File: config.mk
export PLATFORM = ihp-sg13g2
export DESIGN_NAME = surf_dout_framer
export DESIGN_NICKNAME = d
export VERILOG_FILES = /design/src/rtl/surf_dout_pkg.sv /design/src/rtl/surf_dout_framer.sv
export SDC_FILE = /design/constraint.sdc
export NUM_CORES = 1
export LEC_CHECK = 0
export BUFFER_PORTS_ARGS = -buffer_cell sg13g2_buf_4
export CORE_MARGIN = 20
export CORE_UTILIZATION = 53
export CTS_CLUSTER_DIAMETER = 60
export DETAILED_ROUTE_END_ITERATION = 12
export PLACE_DENSITY = 0.81
export SYNTH_ARGS = -nofsm -noshare
export SYNTH_HDL_FRONTEND = slang
export SYNTH_SLANG_ARGS = --single-unit
File: constraint.sdc
create_clock -name sysclk_i -period 2 [get_ports sysclk_i]
set_clock_uncertainty 0.15 [all_clocks]
set_input_delay 0.2 -clock sysclk_i [delete_from_list [all_inputs] [get_ports sysclk_i]]
set_output_delay 0.2 -clock sysclk_i [all_outputs]
set_load 0.02 [all_outputs]
File: src/rtl/surf_dout_pkg.sv
// Shared DOUT link definitions: framer states, delimiter/idle/error bytes and training word.
// The byte constants are also used by the TURFIO-side deframer and must stay in step with it.
package surf_dout_pkg;

    typedef enum logic [2:0] {
        ST_IDLE,
        ST_TRAIN,
        ST_START,
        ST_DATA,
        ST_DRAIN,
        ST_PAD
    } state_e;

    localparam logic [31:0] DEF_TRAIN_SEQUENCE = 32'hA55A6996;
    localparam logic [7:0]  DEF_IDLE_BYTE      = 8'h00;
    localparam logic [7:0]  DEF_START_BYTE     = 8'hFE;
    localparam logic [7:0]  DEF_ERR_BYTE       = 8'hEE;

    // Byte of the training word sent at a given word phase, MSB byte at phase 0.
    function automatic logic [7:0] train_byte(input logic [31:0] seq, input logic [1:0] ph);
        logic [31:0] sh;
        sh = seq >> {(2'd3 - ph), 3'b000};
        return sh[7:0];
    endfunction

endpackage

File: src/rtl/surf_dout_framer.sv
// DOUT framer: training words, idle, or word-aligned START+payload frames; one registered byte per sysclk.
// Payload lands on dout_data_o one cycle after acceptance; tready is high through START/DATA/DRAIN, never stalls.
module surf_dout_framer
    import surf_dout_pkg::*;
#(
    parameter logic [31:0] TRAIN_SEQUENCE = DEF_TRAIN_SEQUENCE,
    parameter logic [7:0]  IDLE_BYTE      = DEF_IDLE_BYTE,
    parameter logic [7:0]  START_BYTE     = DEF_START_BYTE,
    parameter logic [7:0]  ERR_BYTE       = DEF_ERR_BYTE
) (
    input  logic        sysclk_i,
    input  logic        sysclk_rst_i,
    input  logic        sync_i,
    input  logic        train_i,
    input  logic        frame_avail_i,
    input  logic [7:0]  s_dout_tdata,
    input  logic        s_dout_tvalid,
    output logic        s_dout_tready,
    input  logic        s_dout_tlast,
    output logic [7:0]  dout_data_o,
    output logic        training_o,
    output logic        underflow_o,
    input  logic        clr_underflow_i,
    output logic [15:0] frame_count_o
);

    state_e      state_q, state_d;
    logic [1:0]  phase_q, phase_d;
    logic [7:0]  dout_q, dout_d;
    logic        training_q, training_d;
    logic        underflow_q, underflow_d;
    logic [15:0] frame_cnt_q, frame_cnt_d;
    logic        boundary;
    logic        use_data;
    logic        use_err;

    assign s_dout_tready = (state_q == ST_START) || (state_q == ST_DATA) || (state_q == ST_DRAIN);

    // Decisions look one cycle ahead so the chosen byte is on the output exactly at phase 0.
    always_comb begin
        phase_d     = sync_i ? 2'd0 : phase_q + 2'd1;
        boundary    = (phase_d == 2'd0);
        state_d     = state_q;
        frame_cnt_d = frame_cnt_q;
        underflow_d = underflow_q & ~clr_underflow_i;
        use_data    = 1'b0;
        use_err     = 1'b0;

        case (state_q)
            ST_IDLE, ST_PAD: begin
                if (boundary) begin
                    if (train_i)            state_d = ST_TRAIN;
                    else if (frame_avail_i) state_d = ST_START;
                    else                    state_d = ST_IDLE;
                end
            end
            ST_TRAIN: begin
                if (boundary && !train_i) state_d = ST_IDLE;
            end
            ST_START, ST_DATA: begin
                if (s_dout_tvalid) begin
                    use_data = 1'b1;
                    if (s_dout_tlast) begin
                        frame_cnt_d = frame_cnt_q + 16'd1;
                        state_d     = ST_PAD;
                    end else begin
                        state_d = ST_DATA;
                    end
                end else begin
                    use_err     = 1'b1;
                    underflow_d = 1'b1;
                    state_d     = ST_DRAIN;
                end
            end
            ST_DRAIN: begin
                if (s_dout_tvalid && s_dout_tlast) state_d = ST_PAD;
            end
            default: state_d = ST_IDLE;
        endcase

        if (use_data)                   dout_d = s_dout_tdata;
        else if (use_err)               dout_d = ERR_BYTE;
        else if (state_d == ST_TRAIN)   dout_d = train_byte(TRAIN_SEQUENCE, phase_d);
        else if (state_d == ST_START)   dout_d = START_BYTE;
        else                            dout_d = IDLE_BYTE;

        training_d = (state_d == ST_TRAIN);
    end

    always_ff @(posedge sysclk_i) begin
        if (sysclk_rst_i) begin
            state_q     <= ST_IDLE;
            phase_q     <= 2'd0;
            dout_q      <= IDLE_BYTE;
            training_q  <= 1'b0;
            underflow_q <= 1'b0;
            frame_cnt_q <= 16'd0;
        end else begin
            state_q     <= state_d;
            phase_q     <= phase_d;
            dout_q      <= dout_d;
            training_q  <= training_d;
            underflow_q <= underflow_d;
            frame_cnt_q <= frame_cnt_d;
        end
    end

    assign dout_data_o   = dout_q;
    assign training_o    = training_q;
    assign underflow_o   = underflow_q;
    assign frame_count_o = frame_cnt_q;

endmodule
==> flow_summary.toml, run 1 <==
[synth]
yosysSeqAreaShare_pct = 54.5
yosysWarnings = 1
netlist_area_mm2 = 0.00279
synth.top_cell.area_share_pct = 54.5
ys_ff_latch = 31
syn_inst = 163
synth_area_per_cell_um2 = 17.1
yosysTopAreaCell = "dfrbpq_1"
ys_types = 27
synth_top_cells_by_area = "dfrbpq_1 (55%), nor2_1 (6.3%), xor2_1 (5.2%)"

[sta]
finalHoldViolCount = 0
drv_fanout = 0
slew_headroom_pct = 90.0
rsz0062_at_grt = "false"
setup_violations = 0
period_minus_slack_ns = 1.50
fin_setup_tns_ns = 0
timing.hold.ws_ns = 0.0112
worst_pin_slew_ns = 0.250
fmax_mhz = 665
period_share_pct = 75.2
drv_slew = 0

[cts]
htree_levels = 3
cts_setup_buffers = 0
cts_tree = "done"
ctsRootBufferMaster = "buf_4"
insertion_delay_ns = 0.22
cts.sinks = 31
clk_pin_slew_ns = 0.04
ctsResizeCount = 0
cts-buffers-inserted = 9
cts_buffer_depth = 2
ctsHoldBuffers = 1

[layout]
register_area_mm2 = 0.00152
diodes = 0
multi_input_area_mm2 = 0.00118
final.fill_count = 211
drive_above_1_share_pct = 21.1
finalNonFillerCells = 247
mostFrequentLayoutCells = "buf_4 (51), dfrbpq_1 (31), tiehi (31)"
area_growth_pct = 35.1
nNetsFinal = 264
mostFrequentLayoutCell = "buf_4"

[setup_path]
rr_worst_depth = 6
cp_num_cells = 6
arrival_ns = 1.45
r2r_start = "state_q[2]"
end_kind = "flip-flop"
path_cells = "nand3b_1 -> nor4_2 -> buf_1 -> nand4_1 -> xor2_1 -> nor2_1"
worstPathRequired_ns = 1.94
cp_max_fo = 7
worst_path_dominant_cell_family = "simple AND/OR/NAND/NOR gates"
worst-path-buf-inv = 1
cp_slowest_cell = "nand3b_1"
crit_start = "state_q[2]"
path_class = "flip-flop to flip-flop"
critPathMaxStageDelay_ns = 0.27
worstSetupStartpointType = "flip-flop"

[route]
drt-vias-per-instance = 5.15
wire_per_inst_um = 20.3
ant_nets = 0
via_count = 1272
firstDrtPassIters = 4
drc = 0
drtIter0Drc = 46
drt_wl_total_um = 5010

[floorplanning]
dieArea_mm2 = 0.0127
coreArea_mm2 = 0.00490
row_count = 18
n_tap_cell = 0
die_width_um = 112
initial_core_util_pct = 56.9
die_y_um = 112
ioPinCount = 43

[pwr]
ir_drop_mv = 3.23
powerDensity_mw_per_mm2 = 339
cellLeakagePower_nw = 96.0

[global_routing]
gr-total-overflow = 0
grtUsageTotal_pct = 5.79
grt_pass1_wl_um = 7960
grt_pass1_vias = 1331
antenna_found_initial = 0
grt_max_degree = 9

[placement]
dpl.hpwl_um = 4120
io_buffers = 42
gp_congestion = 0.504
dp.cells = 236

[hold_path]
min_path_cells = 3
worstHoldPathType = "input pin to flip-flop"
min_from = "s_dout_tdata[2]"

[flow_run]
timing.max_cap.violations = 0

[run_status]
status = "complete, no violations"
-- worst register-to-register path: cells and delay by family (launching register included) --
| family | cells | stage delay [ns] |
|---|---|---|
| AND/OR/NAND/NOR | 4 | 0.69 |
| flip-flops | 1 | 0.23 |
| buffers and inverters | 1 | 0.18 |
| XOR/XNOR | 1 | 0.13 |
-- registers in the layout (all words and copies together) (netlist names) --
| name | flops |
|---|---|
| phase_q | 2 |
| underflow_o | 1 |
| training_o | 1 |
| frame_count_o | 16 |
| state_q | 3 |
| dout_data_o | 8 |
-- metrics by stage --
stage                     utilization [%]  area, um2  worst slack (ns)  power [mW]
after floorplan                         -       3000             0.570       0.926
after detailed placement             73.7       3610             0.489       0.974
final                                76.8       3760             0.495        1.27
after CTS                            76.8       3760             0.499        1.28
after global placement               73.7       3610             0.537       0.972
after global routing                 76.8       3760             0.378        1.32
-- metal layers --
layer	vias up	track usage, %	wire, um
Metal4	2	0	59
Metal5	-	0	5
Metal3	21	9.20	2220
Metal1	709	-	-
Metal2	540	14.7	2730
-- Yosys cell counts --
| library cell | n |
|---|---|
| o21ai_1 | 7 |
| nand3_1 | 10 |
| a21oi_1 | 15 |
| and2_1 | 2 |
| mux2_1 | 1 |
| a21o_1 | 1 |
| nor4_1 | 2 |
| nand2b_1 | 7 |
| buf_2 | 1 |
| nor2_1 | 24 |
| and3_1 | 1 |
| nand3b_1 | 1 |
| buf_4 | 1 |
| nand4_1 | 2 |
| nor2b_1 | 2 |
| or3_1 | 4 |
| nor3_1 | 7 |
| or2_1 | 1 |
| nor4_2 | 1 |
| xnor2_1 | 7 |
| tiehi | 1 |
| inv_1 | 5 |
| dfrbpq_1 | 31 |
| nand2_1 | 13 |
| xor2_1 | 10 |
| buf_1 | 4 |
| or4_1 | 2 |
-- cells by family (layout without fill, tap and decap cells) --
family,after synthesis,after routing,share of synthesized area [%]
and+or+nand+nor,79,79,25.2
DFF,31,31,54.5
AOI/OAI and AO/OA,23,23,7.62
xor gates and xnor gates,17,17,8.86
buffers and inverters,11,65,2.87
other,1,31,0.261
muxes,1,1,0.651
-- cell type report --
| type | instances | area share (%) |
|---|---|---|
| inverter | 5 | 0.723 |
| timing repair buffer | 50 | 18.0 |
| multi-input combinational | 120 | 31.3 |
| clock buffer | 9 | 3.47 |
| sequential | 31 | 40.4 |
| tie | 31 | 5.98 |
| clock inverter | 1 | 0.145 |
-- where the power goes --
part	switching, mW	internal (mW)
logic	0.0496	0.0474
clock network	0.143	0.166
registers	0.00682	0.862
-- path summary, 6_finish.rpt --
check / to / slack [ns]
max: frame_count_o[10] / 0.50
min reg2reg: underflow_o / 0.17
min: dout_data_o[2] / 0.01
max reg2reg: frame_count_o[10] / 0.50
No activity file was read; power rests on OpenSTA's default activity.
==> run 2: changes to the inputs <==
--- a/config.mk
+++ b/config.mk
@@ -5,12 +5,13 @@
 export SDC_FILE = /design/constraint.sdc
 export NUM_CORES = 1
 export LEC_CHECK = 0
+export ABC_AREA = 1
 export BUFFER_PORTS_ARGS = -buffer_cell sg13g2_buf_4
 export CORE_MARGIN = 20
-export CORE_UTILIZATION = 53
+export CORE_UTILIZATION = 52
 export CTS_CLUSTER_DIAMETER = 60
 export DETAILED_ROUTE_END_ITERATION = 12
-export PLACE_DENSITY = 0.81
+export PLACE_DENSITY = 0.8
 export SYNTH_ARGS = -nofsm -noshare
 export SYNTH_HDL_FRONTEND = slang
 export SYNTH_SLANG_ARGS = --single-unit
==> constraint.sdc (replaced) <==
create_clock -name sysclk_i -period 1.4 [get_ports sysclk_i]
set_clock_uncertainty 0.15 [all_clocks]
set_input_delay 0.14 -clock sysclk_i [delete_from_list [all_inputs] [get_ports sysclk_i]]
set_output_delay 0.14 -clock sysclk_i [all_outputs]
set_load 0.02 [all_outputs]
==> run 2 against run 1 <==
  * Fmax increased by 6.7%
  * The flow now finishes with violations (negative hold slack, negative setup slack)
  * Critical endpoint is now frame_count_o[12]
  * Critical path depth rose by 4
  * Total power is 46% higher
==> flow_summary.toml, run 2 <==
[run_status]
status = "finished, violations left"
violations = "negative hold slack, negative setup slack"

[setup_path]
worstPathRequired_ns = 1.35
arrival_ns = 1.36
worst_path_dominant_cell_family = "simple AND/OR/NAND/NOR gates"
critPathMaxStageDelay_ns = 0.20
path_cells = "inv_4 -> nor2_2 -> inv_2 -> nor2_2 -> nand3b_1 -> nor3_2 -> buf_2 -> nand3_1 -> nand2_1 -> a21oi_1"
end_kind = "flip-flop"
cp_max_fo = 4
cp_slowest_cell = "dfrbpq_2"
r2r_start = "state_q[1]"
crit_start = "state_q[1]"
cp_common_cell = "nor2_2"
path_class = "flip-flop to flip-flop"
worstSetupStartpointType = "flip-flop"
worst-path-buf-inv = 3

[pwr]
p_int_mw = 1.56
swShare_pct = 16.4
clockPowerShare_pct = 23.8
p_sw_uw = 305
power_frac_comb_pct = 9.3
cellLeakagePower_nw = 89.5
powerDensity_mw_per_mm2 = 480
seq_power_share_pct = 66.9
ir_drop_mv = 2.63

[sta]
fmax_mhz = 709
rsz0062_at_grt = "true"
worst_slack_ns = -0.0105
slew_headroom_pct = 88.3
setup_violations = 2
drv_fanout = 0
drv_slew = 0
worst_pin_slew_ns = 0.294
timing.hold.ws_ns = -0.00164
period_share_pct = 101
period_minus_slack_ns = 1.41
finalHoldViolCount = 1

[global_routing]
grt_use_metal2_pct = 16.3
busiest_layer = "Metal2"
gr-total-overflow = 0
antenna_found_initial = 0
globalRoutemetal4Util_pct = 0
grt_max_degree = 9
grtUsageTotal_pct = 6.26
grt_pass1_vias = 1357
grt.metal3_usage_pct = 9.65
grt_pass1_wl_um = 8270

[layout]
diodes = 0
mostFrequentLayoutCell = "buf_4"
finish.instance_area_mm2 = 0.00387
area_growth_pct = 44.0
mostFrequentLayoutCells = "buf_4 (52), tiehi (31), dfrbpq_1 (30)"
finalNonFillerCells = 271
drive_above_1_share_pct = 26.2
nNetsFinal = 288
register_area_mm2 = 0.00152
multi_input_area_mm2 = 0.00107
largest_reg_flops = 16
final.fill_count = 202

[cts]
ctsRootBufferMaster = "buf_4"
insertion_delay_ns = 0.22
cts_tree = "done"
htree_levels = 3
cts_buffer_depth = 2
cts-buffers-inserted = 9
clk_pin_slew_ns = 0.04
cts.sinks = 31

[route]
dr_wl_metal4_um = 195
firstDrtPassIters = 4
wl_metal2_um = 2910
ant_nets = 0
drt-vias-per-instance = 5.23
drtIter0Drc = 72
drt_wl_total_um = 5550
drc = 0
wire_per_inst_um = 20.5
via_count = 1416
wl_metal3_um = 2450

[placement]
dp.cells = 247
gp_congestion = 0.534
io_buffers = 42
dpl.hpwl_um = 4320
place_area_mm2 = 0.00354

[floorplanning]
coreArea_mm2 = 0.00487
dieArea_mm2 = 0.0125
initial_core_util_pct = 55.3
die_width_um = 112
n_tap_cell = 0
ioPinCount = 43
die_y_um = 112
row_count = 18

[synth]
synth.top_cell.area_share_pct = 56.4
yosysSeqAreaShare_pct = 56.4
ys_types = 23
netlist_top_cells_count = "dfrbpq_1 (31), nand2_1 (23), nor2_1 (23)"
yosysWarnings = 1
synth_top_flop_cell = "dfrbpq_1"
syn_inst = 172
synth_area_per_cell_um2 = 15.6
netlist_area_mm2 = 0.00269
yosysTopAreaCell = "dfrbpq_1"
yosysMostFrequentCell = "dfrbpq_1"
ys_ff_latch = 31
synth_top_cells_by_area = "dfrbpq_1 (56%), nand2_1 (6.2%), nor2_1 (6.2%)"

[hold_path]
min_from = "s_dout_tdata[5]"
worstHoldPathType = "input pin to flip-flop"

[flow_run]
timing.max_cap.violations = 0
## run 2: repair_timing
item                                    CTS  global route
pin swaps                                 0             6
endpoints found under the setup margin    2            17
endpoints found under the hold margin     7             0
resized for setup                         1             9
hold buffers                              5             0
setup buffers                             0             9
## run 2: cells by family after synthesis
group	Yosys count	share of synthesized area, %
AND/OR/NAND/NOR	96	30.8
flip-flops	31	56.4
AO/OA/AOI/OAI	22	7.55
buffers and inverters	22	4.92
other	1	0.270
## run 2: final timing paths
| check | endpoint | slack, ns | cells past startpoint |
|---|---|---|---|
| max reg2reg | frame_count_o[12] | -0.01 | 10 |
| max | frame_count_o[12] | -0.01 | 10 |
| min | dout_data_o[5] | -0.002 | 3 |
| min reg2reg | phase_q[0] | 0.15 | 1 |
## run 2: layout make-up
cell class	count	area share [%]
sequential	31	39.3
multi-input combinational	118	27.7
timing repair buffer	62	20.9
tie	31	5.81
clock buffer	9	3.37
inverter	19	2.86
clock inverter	1	0.141
## run 2: power groups by stage
stage	Combinational, mW	Sequential, mW	Clock [mW]
after floorplan	0.0672	1.27	0
after global placement	0.146	1.26	0
after detailed placement	0.150	1.26	0
after CTS	0.159	1.24	0.451
after global routing	0.191	1.24	0.481
final	0.173	1.24	0.443
## run 2: per-layer routing
metal / up-vias / share of wire (%)
Metal1: 752 / -
Metal2: 632 / 52
Metal3: 32 / 44
Metal4: 0 / 3.5
Metal5: - / 0
## run 2: worst min-delay path, stage by stage
cell,delay (ns)
buf_4,0.06
a21oi_1,0.06
a21oi_1,0.06
## run 2: through the flow
stage	setup TNS (ns)	setup WS, ns	util [%]	hold slack (ns)	power, mW
finish	-0.0131	-0.0105	79.6	-0.00164	1.86
global route	-0.368	-0.0934	79.6	0.00535	1.92
floorplan	0	0.117	-	0.0481	1.33
detailed placement	-0.00294	-0.00294	72.7	0.136	1.41
global placement	0	0.0864	72.7	0.127	1.40
CTS	-0.0102	-0.0102	77.3	0.000292	1.85
==> run 3: changes to the inputs <==
--- a/config.mk
+++ b/config.mk
@@ -7,11 +7,13 @@
 export LEC_CHECK = 0
 export ABC_AREA = 1
 export BUFFER_PORTS_ARGS = -buffer_cell sg13g2_buf_4
+export CELL_PAD_IN_SITES_DETAIL_PLACEMENT = 1
+export CELL_PAD_IN_SITES_GLOBAL_PLACEMENT = 2
 export CORE_MARGIN = 20
-export CORE_UTILIZATION = 52
+export CORE_UTILIZATION = 33
 export CTS_CLUSTER_DIAMETER = 60
 export DETAILED_ROUTE_END_ITERATION = 12
-export PLACE_DENSITY = 0.8
+export PLACE_DENSITY_LB_ADDON = 0.1
 export SYNTH_ARGS = -nofsm -noshare
 export SYNTH_HDL_FRONTEND = slang
 export SYNTH_SLANG_ARGS = --single-unit
==> run 3 against run 2 <==
  * The flow now finishes without violations
  * Die area up 36%
  * Critical path depth down 1
  * Sequential share of layout area down 0.83 points
  * Non-clock buffer count up 9
  * Utilization down 29 points
  * Design area up 2.3%
  * Total power up 0.61%
  * Global-route usage down 1.1 points
  * Via count down 0.14%
  * Clock power up 2%
  * Largest power group unchanged
==> flow_summary.toml, run 3 (same netlist as run 2, synthesis figures left out) <==
[route]
via_count = 1414
firstDrtPassIters = 4
wire_per_inst_um = 22.5
drtIter0Drc = 57
drc = 0
drt_wl_total_um = 6290
drt-vias-per-instance = 5.05
ant_nets = 0

[sta]
setup_violations = 0
drv_slew = 0
fin_setup_tns_ns = 0
worst_pin_slew_ns = 0.205
timing.hold.ws_ns = 0.00608
period_minus_slack_ns = 1.36
drv_fanout = 0
fmax_mhz = 737
period_share_pct = 96.9
slew_headroom_pct = 91.8
finalHoldViolCount = 0
rsz0062_at_grt = "true"

[setup_path]
arrival_ns = 1.31
worstPathRequired_ns = 1.35
end_kind = "flip-flop"
worstSetupStartpointType = "flip-flop"
cp_common_cell = "nor2_2"
worst_path_dominant_cell_family = "simple AND/OR/NAND/NOR gates"
path_class = "flip-flop to flip-flop"
worst-path-buf-inv = 2
cp_max_fo = 4
path_cells = "nor2_2 -> inv_2 -> nor2_2 -> nand3b_1 -> nor3_2 -> buf_2 -> nand3_1 -> nor2b_2 -> nor2_2"
critPathMaxStageDelay_ns = 0.20
cp_slowest_cell = "dfrbpq_2"

[global_routing]
antenna_found_initial = 0
grt_max_degree = 9
grtUsageTotal_pct = 5.16
grt_pass1_wl_um = 9690
gr-total-overflow = 0
grt_pass1_vias = 1483

[run_status]
status = "complete, no violations"

[pwr]
ir_drop_mv = 5.50
p_int_mw = 1.56
swShare_pct = 16.7
cellLeakagePower_nw = 239
clockPowerShare_pct = 24.0
p_sw_uw = 313
seq_power_share_pct = 66.5
power_mw = 1.87
power_frac_comb_pct = 9.5
powerDensity_mw_per_mm2 = 472

[layout]
drive_above_1_share_pct = 27.9
nNetsFinal = 297
diodes = 0
finalNonFillerCells = 280
mostFrequentLayoutCell = "buf_4"
finish.instance_area_mm2 = 0.00396
mostFrequentLayoutCells = "buf_4 (52), tiehi (31), dfrbpq_1 (29)"
area_growth_pct = 47.3
largest_reg_flops = 16

[placement]
dp.cells = 249
place_area_mm2 = 0.00355
dpl.hpwl_um = 4780
gp_congestion = 0.528
io_buffers = 42

[floorplanning]
n_tap_cell = 0
dieArea_mm2 = 0.0170
coreArea_mm2 = 0.00780
die_y_um = 130
die_width_um = 130
initial_core_util_pct = 34.5
ioPinCount = 43
row_count = 23

[cts]
ctsRootBufferMaster = "buf_4"
cts-buffers-inserted = 9
htree_levels = 3
cts_tree = "done"
cts.sinks = 31
cts_buffer_depth = 2
clk_pin_slew_ns = 0.04
insertion_delay_ns = 0.22

[flow_run]
timing.max_cap.violations = 0

[hold_path]
worstHoldPathType = "input pin to flip-flop"
==> run 3: cell types whose count changed in the layout (fill, tap and decap cells not counted) <==
cell	previous run	this run
buf_1	13	21
nor2b_1	11	9
nor2b_2	1	3
buf_2	1	2
buf_8	0	1
dfrbpq_1	30	29
dfrbpq_2	1	2
dlygate4sd3_1	5	4
inv_1	18	17
inv_2	1	2
nand2_1	22	21
nand2_2	2	3
==> run 3: stage by stage <==
step / util, % / worst slack, ns
2_1_floorplan: - / 0.117
3_3_place_gp: 45.5 / 0.0332
3_5_place_dp: 45.5 / -0.0194
4_1_cts: 48.8 / -0.0159
5_1_grt: 50.8 / -0.0496
6_report: 50.8 / 0.0440
==> run 3: per-layer routing <==
metal / global-route usage [%] / wire [um] / vias to the layer above
Metal5: 0 / 0 / -
Metal4: 0 / 73 / 0
Metal3: 7.30 / 2470 / 12
Metal2: 14.3 / 3750 / 634
Metal1: - / - / 768
==> run 3: worst paths after layout <==
check | slack, ns | from | end | depth (start not counted)
setup / recovery | 0.04 | state_q[2] | frame_count_o[15] | 9
hold / removal | 0.006 | s_dout_tdata[1] | dout_data_o[1] | 3
setup reg to reg | 0.04 | state_q[2] | frame_count_o[15] | 9
hold reg to reg | 0.15 | frame_count_o[10] | frame_count_o[10] | 2
==> run 3: power groups by stage <==
stage	Combinational (mW)	Sequential (mW)	Clock (mW)
6_report	0.178	1.24	0.450
3_3_place_gp	0.152	1.26	0
4_1_cts	0.165	1.24	0.460
5_1_grt	0.196	1.24	0.498
3_5_place_dp	0.154	1.26	0
2_1_floorplan	0.0672	1.27	0
==> run 3: cell type report <==
cell class,count,area (um2)
clock inverter,1,5.44
timing repair buffer,71,884
tie,31,225
sequential,31,1520
fill,546,3840
inverter,19,112
multi-input combinational,118,1080
clock buffer,9,131
==> run 3: timing repair <==
item                                   in CTS  in global routing
hold buffers                                4                  0
endpoints found under the hold margin       6                  0
gates resized for setup                     3                 13
pin swaps                                   3                  7
gates cloned                                0                  0
setup buffers                               5                 12
setup endpoints to repair                   4                 16
==> run 3: worst min-delay path: stages <==
cell and delay, ns:
buf_4 0.06, a21oi_1 0.07, a21oi_1 0.06
